===== config.mk =====
export PLATFORM = asap7
export DESIGN_NAME = bcd_down_timer
export DESIGN_NICKNAME = d
export VERILOG_FILES = /design/src/rtl/bcd_down_timer.sv
export SDC_FILE = /design/constraint.sdc
export NUM_CORES = 1
export LEC_CHECK = 0
export ABC_AREA = 0
export BUFFER_PORTS_ARGS = -buffer_cell BUFx2_ASAP7_75t_R
export CAP_MARGIN = 20
export CORE_MARGIN = 1
export CORE_UTILIZATION = 45
export CORNER = BC
export DETAILED_ROUTE_END_ITERATION = 8
export PLACE_DENSITY_LB_ADDON = 0.15
export SLEW_MARGIN = 10
export SYNTH_ARGS = -nofsm -noshare
export SYNTH_HDL_FRONTEND = slang
export SYNTH_SLANG_ARGS = --single-unit

===== constraint.sdc =====
# times in ps, capacitances in fF
create_clock -name CK -period 180 [get_ports CK]
set_input_delay 27 -clock CK [delete_from_list [all_inputs] [get_ports CK]]
set_output_delay 27 -clock CK [all_outputs]
set_load 1 [all_outputs]

===== src/rtl/bcd_down_timer.sv =====
// Two-digit BCD down-timer with load, start/pause, prescaler and DONE pulse.
// Optional BCD_TIMER_AUTORELOAD_EN: restart from the last valid load after 00.
module bcd_down_timer #(
   parameter int PRESCALE = 1
) (
   input  logic       CK,
   input  logic       RN,
   input  logic       LD,
   input  logic [3:0] DZ,
   input  logic [3:0] DU,
   input  logic       ST,
   input  logic       PS,
   output logic [3:0] Qz,
   output logic [3:0] Qu,
   output logic [7:0] Q,
   output logic       BUSY,
   output logic       DONE,
   output logic       ERR
);

   localparam int PW = (PRESCALE > 1) ? $clog2(PRESCALE) : 1;
   localparam logic [PW-1:0] PMAX = PW'(PRESCALE - 1);

   typedef enum logic [1:0] {
      IDLE  = 2'd0,
      RUN   = 2'd1,
      PAUSE = 2'd2
   } state_t;

   state_t        state_q, state_d;
   logic [PW-1:0] pre_q, pre_d;
   logic [3:0]    qz_q, qz_d;
   logic [3:0]    qu_q, qu_d;
   logic          done_q, done_d;
   logic          err_q, err_d;
   logic          ld_ok, q_zero, q_one, tick;

`ifdef BCD_TIMER_AUTORELOAD_EN
   logic [7:0]    rld_q, rld_d;
`endif

   assign ld_ok  = (DZ <= 4'd9) && (DU <= 4'd9);
   assign q_zero = (qz_q == 4'd0) && (qu_q == 4'd0);
   assign q_one  = (qz_q == 4'd0) && (qu_q == 4'd1);
   assign tick   = (pre_q == PMAX);

   always_comb begin
      state_d = state_q;
      pre_d   = pre_q;
      qz_d    = qz_q;
      qu_d    = qu_q;
      done_d  = 1'b0;
      err_d   = err_q;
`ifdef BCD_TIMER_AUTORELOAD_EN
      rld_d   = rld_q;
`endif
      if (LD) begin
         if (ld_ok) begin
            qz_d    = DZ;
            qu_d    = DU;
            state_d = IDLE;
            pre_d   = '0;
            err_d   = 1'b0;
`ifdef BCD_TIMER_AUTORELOAD_EN
            rld_d   = {DZ, DU};
`endif
         end else begin
            err_d = 1'b1;
         end
      end else if (ST && state_q == IDLE && !q_zero) begin
         state_d = RUN;
         pre_d   = '0;
      end else begin
         unique case (state_q)
            RUN: begin
               if (PS) begin
                  state_d = PAUSE;
               end else if (!tick) begin
                  pre_d = pre_q + 1'b1;
               end else begin
                  pre_d = '0;
                  if (q_one) begin
                     qu_d   = 4'd0;
                     done_d = 1'b1;
`ifndef BCD_TIMER_AUTORELOAD_EN
                     state_d = IDLE;
`endif
`ifdef BCD_TIMER_AUTORELOAD_EN
                  end else if (q_zero) begin
                     qz_d = rld_q[7:4];
                     qu_d = rld_q[3:0];
`endif
                  end else if (qu_q != 4'd0) begin
                     qu_d = qu_q - 4'd1;
                  end else begin
                     qu_d = 4'd9;
                     qz_d = qz_q - 4'd1;
                  end
               end
            end
            PAUSE: begin
               if (!PS) state_d = RUN;
            end
            default: ;
         endcase
      end
   end

   always_ff @(posedge CK) begin
      if (!RN) begin
         state_q <= IDLE;
         pre_q   <= '0;
         qz_q    <= 4'd0;
         qu_q    <= 4'd0;
         done_q  <= 1'b0;
         err_q   <= 1'b0;
      end else begin
         state_q <= state_d;
         pre_q   <= pre_d;
         qz_q    <= qz_d;
         qu_q    <= qu_d;
         done_q  <= done_d;
         err_q   <= err_d;
      end
   end

`ifdef BCD_TIMER_AUTORELOAD_EN
   always_ff @(posedge CK) begin
      if (!RN) rld_q <= 8'h00;
      else     rld_q <= rld_d;
   end
`endif

   assign Qz   = qz_q;
   assign Qu   = qu_q;
   assign Q    = {qz_q, qu_q};
   assign BUSY = (state_q != IDLE);
   assign DONE = done_q;
   assign ERR  = err_q;

endmodule


===== asap7_excerpts/config.mk =====
# From asap7/config.mk (excerpt)
# The design's config.mk overrides what is set with ?=.
export DONT_USE_CELLS          = *x1p*_ASAP7* *xp*_ASAP7*
export DONT_USE_CELLS          += SDF* ICG*
export PLACE_DENSITY ?= 0.60
export MIN_ROUTING_LAYER       ?= M2
export MIN_CLK_ROUTING_LAYER   ?= M4
export MAX_ROUTING_LAYER       ?= M7

===== asap7_excerpts/tech.lef =====
# From asap7/lef/asap7_tech_1x_201209.lef (excerpt)
LAYER M1
  TYPE ROUTING ;
  DIRECTION VERTICAL ;
  PITCH 0.036 ;
  WIDTH 0.018 ;
END M1
LAYER M2
  TYPE ROUTING ;
  DIRECTION HORIZONTAL ;
  WIDTH 0.018 ;
  PITCH 0.045 0.036 ;
END M2
LAYER M3
  TYPE ROUTING ;
  DIRECTION VERTICAL ;
  PITCH 0.036 ;
  WIDTH 0.018 ;
END M3
LAYER M4
  TYPE ROUTING ;
  DIRECTION HORIZONTAL ;
  PITCH 0.048 ;
  WIDTH 0.024 ;
END M4
LAYER M5
  TYPE ROUTING ;
  DIRECTION VERTICAL ;
  PITCH 0.048 ;
  WIDTH 0.024 ;
END M5
LAYER M6
  TYPE ROUTING ;
  DIRECTION HORIZONTAL ;
  PITCH 0.064 ;
  WIDTH 0.032 ;
END M6
LAYER M7
  TYPE ROUTING ;
  DIRECTION VERTICAL ;
  PITCH 0.064 ;
  WIDTH 0.032 ;
  TYPE ROUTING ;
  DIRECTION VERTICAL ;
END M7
# From asap7/lef/asap7sc7p5t_28_R_1x_220121a.lef (excerpt)
SITE asap7sc7p5t
  CLASS CORE ;
  SIZE 0.054 BY 0.270 ;
END asap7sc7p5t

===== asap7_excerpts/setRC.tcl =====
# From asap7/setRC.tcl (excerpt)
# Resistance in kohm and capacitance in fF, per um of wire. Final timing uses extracted values instead.
set_layer_rc -layer M2 -resistance 4.62311E-02 -capacitance 1.84542E-01
set_layer_rc -layer M3 -resistance 3.63251E-02 -capacitance 1.53955E-01
set_layer_rc -layer M4 -resistance 2.03083E-02 -capacitance 1.89434E-01
set_layer_rc -layer M5 -resistance 1.93005E-02 -capacitance 1.71593E-01
set_layer_rc -layer M6 -resistance 1.18619E-02 -capacitance 1.76146E-01
set_layer_rc -layer M7 -resistance 1.25311E-02 -capacitance 1.47030E-01
set_wire_rc -signal -resistance 3.23151E-02 -capacitance 1.73323E-01
set_wire_rc -clock -resistance 5.13971E-02 -capacitance 1.44549E-01

===== asap7_excerpts/cells.lib =====
/* Excerpt of the cell library that the flow read, with its values unchanged. Cells: for some kinds
   of gate, the type with the most total area after synthesis of the first run. It also covers part
   of the worst setup path after synthesis of the first run. Delay tables are given for some arcs of
   that path. Of an arc's conditions, only those that set its delay on the path are kept. Units and
   nominal conditions, the same in each file, are given once. Everything else is left out. */
/* asap7/lib/NLDM/asap7sc7p5t_AO_RVT_FF_nldm_211120.lib.gz */
library (asap7sc7p5t_AO_RVT_FF_nldm_211120) {
  delay_model : table_lookup;
  capacitive_load_unit (1,ff);
  leakage_power_unit : "1pW";
  time_unit : "1ps";
  voltage_unit : "1V";
  input_threshold_pct_fall : 50;
  input_threshold_pct_rise : 50;
  nom_temperature : 0;
  nom_voltage : 0.77;
  output_threshold_pct_fall : 50;
  output_threshold_pct_rise : 50;
  slew_lower_threshold_pct_fall : 10;
  slew_lower_threshold_pct_rise : 10;
  slew_upper_threshold_pct_fall : 90;
  slew_upper_threshold_pct_rise : 90;
  operating_conditions (PVT_0P77V_0C) {
    process : 1;
    temperature : 0;
    voltage : 0.77;
  }
  lu_table_template (delay_template_7x7_x1) {
    variable_1 : input_net_transition;
    variable_2 : total_output_net_capacitance;
  }
  cell (AO21x1_ASAP7_75t_R) {
    area : 0.08748;
    leakage_power () {
      value : 82.0151;
    }
    pin (Y) {
      direction : output;
      function : "(A1 * A2) + (B)";
    }
    pin (A1) {
      direction : input;
      capacitance : 0.620008;
      rise_capacitance : 0.620008;
      fall_capacitance : 0.611597;
    }
    pin (A2) {
      direction : input;
      capacitance : 0.634173;
      rise_capacitance : 0.634173;
      fall_capacitance : 0.634001;
    }
    pin (B) {
      direction : input;
      capacitance : 0.634463;
      rise_capacitance : 0.626818;
      fall_capacitance : 0.634463;
    }
  }
  cell (AO21x2_ASAP7_75t_R) {
    area : 0.10206;
    pin (Y) {
      direction : output;
      function : "(A1 * A2) + (B)";
      timing () {
        related_pin : "B";
        timing_sense : positive_unate;
        timing_type : combinational;
        when : "(!A1 * A2)";
        cell_rise (delay_template_7x7_x1) {
          index_1 ("5, 10, 20, 40, 80, 160, 320");
          index_2 ("1.44, 2.88, 5.76, 11.52, 23.04, 46.08, 92.16");
          values ( \
            "11.8225, 14.0856, 18.1421, 25.875, 41.1293, 71.5359, 132.269", \
            "13.3961, 15.6574, 19.7166, 27.4601, 42.7185, 73.1292, 133.864", \
            "15.9764, 18.2653, 22.3374, 30.0745, 45.3483, 75.7634, 136.507", \
            "19.4953, 21.8314, 25.9568, 33.7272, 49.038, 79.4501, 140.198", \
            "23.9711, 26.4113, 30.6222, 38.3914, 53.7344, 84.267, 144.957", \
            "29.3924, 32.0813, 36.4641, 44.2767, 59.5077, 89.9553, 150.651", \
            "35.201, 38.3243, 43.0847, 51.0984, 66.3452, 96.8847, 157.531" \
          );
        }
      }
    }
    pin (A1) {
      direction : input;
      capacitance : 0.619635;
      rise_capacitance : 0.619635;
      fall_capacitance : 0.612907;
    }
    pin (A2) {
      direction : input;
      capacitance : 0.635558;
      rise_capacitance : 0.635482;
      fall_capacitance : 0.635558;
    }
    pin (B) {
      direction : input;
      capacitance : 0.635811;
      rise_capacitance : 0.628616;
      fall_capacitance : 0.635811;
    }
  }
}
/* asap7/lib/NLDM/asap7sc7p5t_OA_RVT_FF_nldm_211120.lib.gz */
library (asap7sc7p5t_OA_RVT_FF_nldm_211120) {
  lu_table_template (delay_template_7x7_x1) {
    variable_1 : input_net_transition;
    variable_2 : total_output_net_capacitance;
  }
  cell (OA21x2_ASAP7_75t_R) {
    area : 0.10206;
    leakage_power () {
      value : 118.393;
    }
    pin (Y) {
      direction : output;
      function : "(A1 * B) + (A2 * B)";
      timing () {
        related_pin : "A1";
        timing_sense : positive_unate;
        timing_type : combinational;
        cell_rise (delay_template_7x7_x1) {
          index_1 ("5, 10, 20, 40, 80, 160, 320");
          index_2 ("1.44, 2.88, 5.76, 11.52, 23.04, 46.08, 92.16");
          values ( \
            "15.7801, 18.3333, 22.7067, 30.6648, 46.0091, 76.4574, 137.218", \
            "17.2546, 19.8084, 24.1784, 32.1385, 47.4927, 77.9388, 138.706", \
            "20.0816, 22.6091, 26.9702, 34.9336, 50.287, 80.7305, 141.501", \
            "24.225, 26.8158, 31.2289, 39.2793, 54.6635, 85.1009, 145.87", \
            "29.7245, 32.3504, 36.7253, 44.8101, 60.2376, 90.7811, 151.581", \
            "36.7667, 39.6099, 44.1351, 52.1451, 67.4722, 97.9856, 158.933", \
            "45.6464, 48.9037, 53.8097, 61.9531, 77.3175, 107.738, 168.625" \
          );
        }
      }
    }
    pin (A1) {
      direction : input;
      capacitance : 0.618357;
      rise_capacitance : 0.61012;
      fall_capacitance : 0.618357;
    }
    pin (A2) {
      direction : input;
      capacitance : 0.64849;
      rise_capacitance : 0.64849;
      fall_capacitance : 0.648421;
    }
    pin (B) {
      direction : input;
      capacitance : 0.636321;
      rise_capacitance : 0.636321;
      fall_capacitance : 0.629252;
    }
  }
}
/* asap7/lib/NLDM/asap7sc7p5t_SIMPLE_RVT_FF_nldm_211120.lib.gz */
library (asap7sc7p5t_SIMPLE_RVT_FF_nldm_250407) {
  lu_table_template (delay_template_7x7) {
    variable_1 : input_net_transition;
    variable_2 : total_output_net_capacitance;
  }
  cell (AND2x2_ASAP7_75t_R) {
    area : 0.08748;
    cell_leakage_power : 91.3895;
    leakage_power () {
      value : 91.3895;
    }
    pin (Y) {
      direction : output;
      function : "(A * B)";
    }
    pin (A) {
      direction : input;
      capacitance : 0.565527;
      rise_capacitance : 0.565527;
      fall_capacitance : 0.554236;
    }
    pin (B) {
      direction : input;
      capacitance : 0.577011;
      rise_capacitance : 0.576139;
      fall_capacitance : 0.577011;
    }
  }
  cell (AND5x1_ASAP7_75t_R) {
    area : 0.11664;
    pin (Y) {
      direction : output;
      function : "(A * B * C * D * E)";
      timing () {
        related_pin : "E";
        timing_sense : positive_unate;
        timing_type : combinational;
        cell_rise (delay_template_7x7) {
          index_1 ("5, 10, 20, 40, 80, 160, 320");
          index_2 ("5.76, 11.52, 23.04, 46.08, 92.16, 184.32, 368.64");
          values ( \
            "43.2578, 59.1709, 89.6439, 150.047, 270.696, 511.982, 994.54", \
            "43.8972, 59.8088, 90.289, 150.695, 271.353, 512.637, 995.199", \
            "44.9093, 60.8201, 91.3055, 151.713, 272.375, 513.65, 996.222", \
            "46.409, 62.3741, 92.8587, 153.265, 273.958, 515.273, 997.767", \
            "48.3382, 64.4848, 95.0437, 155.468, 276.129, 517.412, 999.794", \
            "50.8556, 67.048, 97.7565, 158.387, 279.02, 520.261, 1002.79", \
            "53.7411, 70.4502, 101.435, 162.136, 283.054, 524.286, 1006.66" \
          );
        }
      }
    }
    pin (A) {
      direction : input;
      capacitance : 0.565781;
      rise_capacitance : 0.563914;
      fall_capacitance : 0.565781;
    }
    pin (B) {
      direction : input;
      capacitance : 0.521039;
      rise_capacitance : 0.521039;
      fall_capacitance : 0.510908;
    }
    pin (C) {
      direction : input;
      capacitance : 0.519626;
      rise_capacitance : 0.519626;
      fall_capacitance : 0.508592;
    }
    pin (D) {
      direction : input;
      capacitance : 0.519304;
      rise_capacitance : 0.519304;
      fall_capacitance : 0.507665;
    }
    pin (E) {
      direction : input;
      capacitance : 0.560405;
      rise_capacitance : 0.560405;
      fall_capacitance : 0.547897;
    }
  }
}
/* asap7/lib/NLDM/asap7sc7p5t_SEQ_RVT_FF_nldm_220123.lib */
library (asap7sc7p5t_SEQ_RVT_FF_nldm_220123) {
  cell (DFFHQNx1_ASAP7_75t_R) {
    area : 0.2916;
    leakage_power () {
      value : 150.698;
    }
    pin (QN) {
      direction : output;
      function : "IQN";
    }
    pin (CLK) {
      direction : input;
      capacitance : 0.52201;
      rise_capacitance : 0.517449;
      fall_capacitance : 0.52201;
    }
    pin (D) {
      direction : input;
      capacitance : 0.62135;
      rise_capacitance : 0.62135;
      fall_capacitance : 0.619256;
    }
    ff (IQN,IQNN) {
      clocked_on : "CLK";
      next_state : "!D";
    }
  }
}

# --- Cells and area after synthesis of the first run, for the excerpt's cell types ---
synth_cell_usage:
  columns: ["lib_cell", "count", "area_um2"]
  rows:
  - ["DFFHQNx1", 12, 3.499]
  - ["OA21x2", 12, 1.225]
  - ["AND2x2", 8, 0.700]
  - ["AO21x1", 8, 0.700]
  - ["AO21x2", 2, 0.204]
  - ["AND5x1", 1, 0.117]
  - ["other types (25)", 72, 6.648]
  - ["total", 115, 13.093]

# --- Cell delays on the worst setup path before layout of the first run ---
# Ideal clock, no wire load.
synth_path_start:
  kind: "register to register"
  launch_clk_at_ps: 0.0
synth_path_arcs:
  columns: ["lib_cell", "arc", "edge_in_out", "input_slew_ps", "fanout", "output_load_fF", "arc_delay_ps"]
  rows:
  - ["DFFHQNx1", "CLK->QN", "rise->rise", 0.0, 7, 4.94, 47.5]
  - ["AND4x2", "A->Y", "rise->rise", 37.4, 3, 2.18, 33.6]
  - ["AND5x1", "E->Y", "rise->rise", 14.7, 2, 1.26, 31.9]
  - ["OA21x2", "A1->Y", "rise->rise", 15.8, 3, 2.26, 20.4]
  - ["AND4x1", "C->Y", "rise->rise", 11.2, 1, 0.63, 21.8]
  - ["AO21x2", "B->Y", "rise->rise", 9.9, 1, 0.62, 12.1]
synth_capture:
  arrival_ps: 167.2
  t_required_ps: 165.0
  slack_ps: -2.2

==> results of run 1 <==
registers in the layout, indices dropped and copies added (netlist names):
| register | flops |
|---|---|
| Qz | 4 |
| Qu | 4 |
| state_q | 2 |
| ERR | 1 |
| DONE | 1 |
per-layer routing:
metal	wire, um	vias to the layer above
M1	-	459
M2	100	569
M3	130	58
M4	25	18
M5	17	0
M6	0	0
M7	0	-
path summary, 6_finish.rpt:
check	start	to	slack, ps	cells after the start
worst max-delay path	Qz[0]	state_q[1]	10	5
worst min-delay path	RN	Qz[1]	19	2
worst max register to register	Qz[0]	state_q[1]	10	5
worst min register to register	ERR	ERR	48	2
critical path: cells and delay by family, from the launching register on:
family             cells  cell delay [ps]
and+or+nand+nor        3               86
DFF                    1               43
AOI/OAI and AO/OA      2               34
metrics by stage:
step / util [%] / hold slack [ps] / power (mW) / setup WS [ps] / area (um2)
floorplan: - / 41.7 / 0.212 / 1.84 / 13.1
global placement: 60.4 / 49.2 / 0.247 / 7.19 / 16.6
detailed placement: 60.4 / 48.4 / 0.247 / 5.47 / 16.6
CTS: 61.7 / 19.0 / 0.316 / 10.3 / 16.9
global route: 61.7 / 18.9 / 0.326 / 6.98 / 16.9
finish: 61.7 / 19.4 / 0.315 / 10.4 / 16.9
power by group through the flow:
stage / Clock, mW / Combinational, mW / Sequential [mW]
floorplan: 0 / 0.0881 / 0.124
global placement: 0 / 0.126 / 0.121
detailed placement: 0 / 0.127 / 0.121
CTS: 0.0726 / 0.127 / 0.117
global route: 0.0766 / 0.132 / 0.117
finish: 0.0716 / 0.126 / 0.117
layout make-up:
type	count	area share [%]
timing repair buffer	43	19.6
tap	38	6.55
inverter	16	4.66
multi-input combinational	75	46.5
clock buffer	4	1.98
sequential	12	20.8
cell families after synthesis:
family,count (synthesis)
AOI/OAI and AO/OA,38
and+or+nand+nor,36
buffers and inverters,28
DFF,12
xor gates and xnor gates,1
layout by cell type (no fill, tap or decap):
| master | synthesis | layout |
|---|---|---|
| AND5x1 | 1 | 1 |
| BUFx2 | 9 | 34 |
| OAI21x1 | 4 | 4 |
| BUFx3 | 2 | 12 |
| AO22x1 | 1 | 1 |
| NOR2x1 | 4 | 4 |
| NOR2x2 | 1 | 1 |
| AND2x2 | 8 | 8 |
| AO21x2 | 2 | 2 |
| INVx6 | 1 | 1 |
| AND3x1 | 7 | 7 |
| BUFx4f | 1 | 1 |
| INVx2 | 1 | 1 |
| AND4x1 | 2 | 2 |
| OA211x2 | 7 | 7 |
| DFFHQNx2 | 0 | 1 |
| OR4x2 | 1 | 1 |
| NAND2x2 | 1 | 1 |
| AOI211x1 | 1 | 1 |
| AOI21x1 | 2 | 2 |
| INVx1 | 14 | 14 |
| XOR2x2 | 1 | 1 |
| AO31x2 | 1 | 1 |
| AND2x4 | 1 | 1 |
| AO21x1 | 8 | 8 |
| OR4x1 | 1 | 1 |
| OR3x1 | 1 | 1 |
| AND4x2 | 3 | 3 |
| DFFHQNx1 | 12 | 11 |
| OA21x2 | 12 | 12 |
| NAND2x1 | 3 | 3 |
| OR2x2 | 2 | 2 |
==> flow_metrics.tcl, run 1 <==
set metrics [dict create \
    status "finished clean" \
    cts_htree_levels 1 \
    grt_max_degree 13 \
    slew_headroom_pct 81.9 \
    worstPathArrival_ps 194 \
    fp.dieW_um 7.39 \
    synth_top_cells_by_area "DFFHQNx1, OA21x2, OA211x2, AND2x2, AO21x1" \
    required_ps 204 \
    synth_comb_area_leader "compound AO/OA/AOI/OAI gates" \
    synth-async-reset-ratio_pct 0 \
    first_global_vias 1139 \
    grtUsagem2_pct 13.9 \
    top_usage_layer "M2" \
    final_max_slew_viol_count 0 \
    synth_compound_area_share_pct 32.0 \
    root_buffer "BUFx2" \
    synth.distinct_cells 31 \
    dp_cells 184 \
    ys_warn_count 1 \
    synth-xor-area-share_pct 1.22 \
    cts.path.max_buffers 2 \
    synth_nets 128 \
    grt_pass1_wl_um 466 \
    routabilityCongestion 0.513 \
    finClkSkew_ps 2.06 \
    drive_above_1_share_pct 60.0 \
    clock_latency_ps 31 \
    tns_ps 0 \
    cap_viol_max_count 0 \
    start_kind "flip-flop" \
    fmax_mhz 5900 \
    num_rows 19 \
    clockPowerShare_pct 22.8 \
    critical_path.cell_chain "AND4x2 > AND5x1 > OA21x2 > AND4x1 > AO21x2" \
    drt_iter0_drc 30 \
    grtUsagem4_pct 3.19 \
    ys_ff_latch 12 \
    nNetsFinal 164 \
    cts.sinks 12 \
    syn_to_final_growth_pct 29.2 \
    sw_frac_of_total_pct 31.8 \
    die_y_um 7.39 \
    wl_um 274 \
    critPathCaptureType "flip-flop" \
    drc 0 \
    synthFlopType "DFFHQNx1" \
    tightest_slew_ps 57.9 \
    initial_core_util_pct 47.7 \
    yosys.area_share.simple_pct 26.8 \
    dp_hpwl_um 228 \
    synth_most_common_cell "INVx1" \
    core_region_area_um2 27.4 \
    switching_power_mw 0.0999 \
    syn_area_um2 13.1 \
    synthAdderAreaFrac_pct 0 \
    ctsResizeCount 0 \
    clk_pin_slew_ps 17 \
    antenna_cells 0 \
    hp-class "in2reg" \
    max_stage_delay_ps 43 \
    synth_top_area_share_pct 26.7 \
    p_per_area_nw_per_um2 18600 \
    instances_no_fill 188 \
    register_area_um2 3.51 \
    pwr-share-seq_pct 37.2 \
    syn_inst 115 \
    numCtsBuffers 3 \
    grt.overflow.total 0 \
    grt_usage_pct 6.86 \
    slowest_stage "DFFHQNx2" \
    critPathMaxFanout 3 \
    n_fill_cell 157 \
    internal_power_mw 0.215 \
    m3_usage_pct 13.5 \
    worst_ir_drop_vdd_mv 7.67 \
    ant_nets 0 \
    crit_type "reg2reg" \
    avgSynthCellArea_um2 0.114 \
    hold_viol_final 0 \
    tritoncts "built" \
    power_frac_comb_pct 40.0 \
    fin_crit_ps 170 \
    seq_area_frac_synth_pct 26.7 \
    num_vias 1104 \
    synthTopCellsByCount "INVx1, DFFHQNx1, OA21x2, BUFx2" \
    multi_input_comb_area_um2 7.86 \
    io_pins 32 \
    fin_crit_sh_pct 94.2 \
    rsz0062_at_grt "false" \
    place.port_buffers 31 \
    p_leak_nw 11.1 \
    synth_area_leader_cell "DFFHQNx1" \
    holdBufCountCts 0 \
    dieArea_um2 54.7 \
    avgViaCountPerCell 5.87 \
    firstDrtPassIters 2 \
    setup_violations 0 \
    wire_per_inst_um 1.46 \
    cts_setup_buffers 0 \
]
Power figures use the tool's default switching activity.
==> run 2: changes to the inputs <==
--- a/config.mk
+++ b/config.mk
@@ -5,7 +5,7 @@
 export SDC_FILE = /design/constraint.sdc
 export NUM_CORES = 1
 export LEC_CHECK = 0
-export ABC_AREA = 0
+export ABC_AREA = 1
 export BUFFER_PORTS_ARGS = -buffer_cell BUFx2_ASAP7_75t_R
 export CAP_MARGIN = 20
 export CORE_MARGIN = 1
==> run 2 against run 1 <==
Against the previous run: routed wire length shrank 1.1%; via count is 2.5% higher; flip-flop and latch count unchanged; area after synthesis is 15% higher; first-iteration DRC count shrank 80%; critical endpoint is now Qz[2]; largest power group unchanged.
==> flow_metrics.tcl, run 2 <==
set metrics [dict create \
    pwr-share-seq_pct 36.0 \
    syn_to_final_growth_pct 24.7 \
    grt.overflow.total 0 \
    worstReg2RegStart "Qu[0]" \
    finClkSkew_ps 1.68 \
    ctsResizeCount 0 \
    internal_power_mw 0.204 \
    synth_area_leader_cell "DFFHQNx1" \
    cts.path.max_buffers 2 \
    slew_headroom_pct 80.8 \
    synth_top_area_share_pct 23.3 \
    cts_setup_buffers 0 \
    num_vias 1132 \
    clockPowerShare_pct 16.5 \
    core_region_area_um2 32.5 \
    final_area_um2 18.7 \
    fp.dieW_um 7.78 \
    drt_iter0_drc 6 \
    grt_usage_pct 6.04 \
    p_leak_nw 11.3 \
    worst_ir_drop_vdd_mv 8.41 \
    p_per_area_nw_per_um2 17900 \
    start_kind "flip-flop" \
    dieArea_um2 60.5 \
    critical_path.cell_chain "AND2x2 > NAND2x1 > NAND2x1 > INVx2 > NOR2x2 > AND2x2 > NOR2x2" \
    first_global_vias 1140 \
    total_power_mw 0.335 \
    hp-start "RN" \
    rsz0062_at_grt "false" \
    syn_area_um2 15.0 \
    io_pins 32 \
    dp_cells 205 \
    final_max_slew_viol_count 0 \
    ys_ff_latch 12 \
    synth_most_common_cell "INVx1" \
    synth_nets 146 \
    ant_nets 0 \
    dp_hpwl_um 240 \
    synth-async-reset-ratio_pct 0 \
    status "finished clean" \
    hold_depth 3 \
    most-common-layout-cells "BUFx2, INVx1, AOI21x1" \
    instances_no_fill 208 \
    num_rows 21 \
    hp-class "in2reg" \
    clk_pin_slew_ps 16 \
    max_stage_delay_ps 50 \
    drc 0 \
    nNetsFinal 181 \
    switching_power_mw 0.131 \
    antenna_cells 0 \
    power_frac_comb_pct 47.6 \
    synthTopCellsByCount "INVx1, AOI21x1, DFFHQNx1, NAND2x1, NOR2x1" \
    seq_area_frac_synth_pct 23.3 \
    tns_ps 0 \
    synth_top_cells_by_area "DFFHQNx1, AOI21x1, OAI21x1, NAND2x1, NOR2x1" \
    grt_pass1_wl_um 466 \
    ys_warn_count 1 \
    routabilityCongestion 0.489 \
    tritoncts "built" \
    crit_path_start "Qu[0]" \
    synthFlopType "DFFHQNx1" \
    critPathMaxFanout 6 \
    hold_viol_final 0 \
    fmax_mhz 6050 \
    crit_type "reg2reg" \
    synth.distinct_cells 24 \
    cts_htree_levels 1 \
    setup_violations 0 \
    sw_frac_of_total_pct 39.1 \
    tightest_slew_ps 61.4 \
    cts.sinks 12 \
    worstPathArrival_ps 188 \
    required_ps 203 \
    cap_viol_max_count 0 \
    fin_crit_ps 165 \
    firstDrtPassIters 2 \
    reg2regPathDepth 7 \
    final_common_cell "BUFx2" \
    placed_cell_area_um2 18.5 \
    clock_latency_ps 30 \
    grt_max_degree 9 \
    drive_above_1_share_pct 41.6 \
    dp_slack_ps 10.8 \
    critPathCaptureType "flip-flop" \
    die_y_um 7.78 \
    avgSynthCellArea_um2 0.113 \
    syn_inst 133 \
    holdBufCountCts 0 \
    timing.final.ws_setup_ps 14.7 \
    numCtsBuffers 3 \
    avgViaCountPerCell 5.44 \
    initial_core_util_pct 46.3 \
    wl_um 271 \
    root_buffer "BUFx2" \
    place.port_buffers 31 \
    slowest_stage "DFFHQNx1" \
    wire_per_inst_um 1.30 \
    fin_crit_sh_pct 91.8 \
]
## run 2: cell types whose count changed in the layout (fill, tap and decap cells not counted), moves of 6 or more
| cell | change |
|---|---|
| OA21x2 | -11 |
| OA211x2 | -7 |
| AOI21x1 | +11 |
| NOR2x1 | +8 |
| OAI21x1 | +7 |
| NAND2x1 | +9 |
| INVx1 | +6 |
| AND3x1 | -7 |
## run 2: kinds of logic after synthesis
logic type / synth area share [%]
AOI/OAI and AO/OA: 28.1
xor gates and xnor gates: 3.20
DFF: 23.3
buffers and inverters: 13.8
and+or+nand+nor: 31.7
## run 2: worst paths after layout
check | to | slack [ps]
max | Qz[2] | 15
min | Qz[3] | 12
max reg2reg | Qz[2] | 15
min reg2reg | state_q[1] | 51
## run 2: layer usage
metal  vias up  global-route usage [%]  wire length, um
M1         478                       -                -
M2         577                    13.1              108
M3          56                    11.3              120
M4          21                    2.94               27
M5           0                    2.40               15
M6           0                       0                0
M7           -                       0                0
## run 2: power by group through the flow
stage          Clock, mW  Sequential [mW]  Combinational, mW
2_1_floorplan          0            0.125              0.124
4_1_cts           0.0573            0.120              0.161
6_report          0.0552            0.120              0.159
3_5_place_dp           0            0.124              0.160
5_1_grt           0.0600            0.121              0.167
3_3_place_gp           0            0.124              0.160
## run 2: through the flow
stage	util (%)	hold WS, ps
after global routing	57.7	10.8
after detailed placement	57.0	45.4
after CTS	57.7	11.1
after floorplan	-	30.5
final	57.7	11.8
after global placement	57.0	45.5
## run 2: worst max-delay path, delay by kind of cell (launching register included)
family | cells | cell delay [ps]
buffers and inverters | 1 | 11
flip-flops | 1 | 50
AND/OR/NAND/NOR | 6 | 96
## run 2: cell type report
cell class | instances | area (um2)
Timing Repair Buffer | 42 | 3.22
Tap cell | 42 | 1.22
Clock buffer | 3 | 0.219
Sequential cell | 12 | 3.50
Fill cell | 195 | 13.7
Multi-Input combinational cell | 86 | 9.45
Inverter | 23 | 1.11
==> run 3: changes to the inputs <==
--- a/config.mk
+++ b/config.mk
@@ -9,9 +9,10 @@
 export BUFFER_PORTS_ARGS = -buffer_cell BUFx2_ASAP7_75t_R
 export CAP_MARGIN = 20
 export CORE_MARGIN = 1
-export CORE_UTILIZATION = 45
+export CORE_UTILIZATION = 48
 export CORNER = BC
 export DETAILED_ROUTE_END_ITERATION = 8
+export HOLD_SLACK_MARGIN = 6.0
 export PLACE_DENSITY_LB_ADDON = 0.15
 export SLEW_MARGIN = 10
 export SYNTH_ARGS = -nofsm -noshare
==> run 3 against run 2 <==
Against the previous run: non-clock buffer count did not move; register-to-register slack improved by 4 ps; hold slack got worse by 0.73 ps; cell count fell by 0.96%; critical path depth rose by 1; combinational power barely moved; count of clock-buffer cells in the layout did not move; clock power rose by 3.8%; via count fell by 0.71%; power rose by 0.83%; largest power group unchanged; sequential power barely moved.
==> flow_metrics.tcl, run 3 (same netlist as run 2, synthesis figures left out) <==
set metrics [dict create \
    drive_above_1_share_pct 41.6 \
    fmax_mhz 6210 \
    required_ps 203 \
    critPathTopFamily "simple AND/OR/NAND/NOR gates" \
    wl_um 274 \
    critPathBufInv 2 \
    drc 0 \
    most-common-layout-cells "BUFx2, INVx1, AOI21x1" \
    cts.path.max_buffers 2 \
    place.port_buffers 31 \
    critPathMaxFanout 6 \
    die_y_um 7.59 \
    holdBufCountCts 0 \
    num_rows 20 \
    fin_crit_sh_pct 89.4 \
    core_region_area_um2 30.0 \
    hp-class "in2reg" \
    first_global_vias 1103 \
    slowest_stage "DFFHQNx1" \
    worst_ir_drop_vdd_mv 8.89 \
    antenna_cells 0 \
    clk_pin_slew_ps 17 \
    io_pins 32 \
    final_common_cell "BUFx2" \
    grt.overflow.total 0 \
    grtUsagem2_pct 12.5 \
    grt_max_degree 9 \
    crit_type "reg2reg" \
    numCtsBuffers 3 \
    critPathCaptureType "flip-flop" \
    syn_to_final_growth_pct 24.3 \
    dp_hpwl_um 237 \
    drt_iter0_drc 3 \
    setup_violations 0 \
    grtUsagem4_pct 3.14 \
    root_buffer "BUFx2" \
    p_leak_nw 11.3 \
    top_usage_layer "M2" \
    tightest_slew_ps 62.4 \
    fp.dieW_um 7.59 \
    firstDrtPassIters 2 \
    rsz0062_at_grt "false" \
    worstPathArrival_ps 184 \
    critical_path.cell_chain "INVx2 > NOR2x2 > NOR2x1 > INVx1 > NAND2x2 > NOR2x2 > AND2x2 > NOR2x2" \
    cts_htree_levels 1 \
    cts.sinks 12 \
    hold_viol_final 0 \
    m3_usage_pct 12.0 \
    tns_ps 0 \
    wire_per_inst_um 1.33 \
    grt_usage_pct 6.08 \
    grt_pass1_wl_um 458 \
    total_power_mw 0.337 \
    avgViaCountPerCell 5.46 \
    cap_viol_max_count 0 \
    nNetsFinal 181 \
    finClkSkew_ps 1.75 \
    p_per_area_nw_per_um2 18100 \
    slew_headroom_pct 80.5 \
    ant_nets 0 \
    initial_core_util_pct 50.0 \
    start_kind "flip-flop" \
    ctsResizeCount 0 \
    crit_path_frequent_cell "NOR2x2" \
    dieArea_um2 57.7 \
    num_vias 1124 \
    routabilityCongestion 0.489 \
    cts_setup_buffers 0 \
    final_max_slew_viol_count 0 \
    status "finished clean" \
    max_stage_delay_ps 42 \
    clock_latency_ps 30 \
    tritoncts "built" \
    fin_crit_ps 161 \
]
-- run 3: cell counts in the layout (fill, tap and decap cells not counted) --
No cell type changed its count.
-- run 3: through the flow --
step | setup slack [ps] | area [um2] | instances | hold slack (ps) | util, %
2_1_floorplan | 9.89 | 15.0 | 133 | 30.5 | -
3_3_place_gp | 16.2 | 18.4 | 203 | 45.4 | 61.4
3_5_place_dp | 14.8 | 18.4 | 203 | 45.2 | 61.4
4_1_cts | 19.1 | 18.7 | 206 | 10.7 | 62.1
5_1_grt | 11.4 | 18.7 | 206 | 11.7 | 62.1
6_report | 19.0 | 18.7 | 206 | 11.0 | 62.1
-- run 3: worst paths after layout --
kind	start	end	slack, ps	depth (start not counted)
min	RN	Qz[3]	11	3
max reg2reg	state_q[1]	Qz[2]	19	8
max	state_q[1]	Qz[2]	19	8
min reg2reg	state_q[1]	state_q[1]	50	3
-- run 3: power by group --
group	switching (mW)	total, mW	internal, mW
sequential	0.00700	0.119	0.112
combinational	0.0915	0.161	0.0694
clock	0.0347	0.0573	0.0226
-- run 3: worst min-delay path, cell delays in order --
cell     delay [ps]
BUFx2            14
OAI21x1           7
NOR2x2            5
-- run 3: per-layer routing --
metal	vias up	share of wire [%]	routed length, um
M1	478	-	-
M4	15	9.9	27
M7	-	0	0
M3	52	47	129
M2	579	38	104
M5	0	4.4	12
M6	0	0	0
-- run 3: cell type report --
class,count,area [um2]
timing repair buffer,42,3.22
inverter,23,1.11
fill,176,11.4
multi-input combinational,86,9.45
clock buffer,3,0.219
tap,40,1.17
sequential,12,3.50
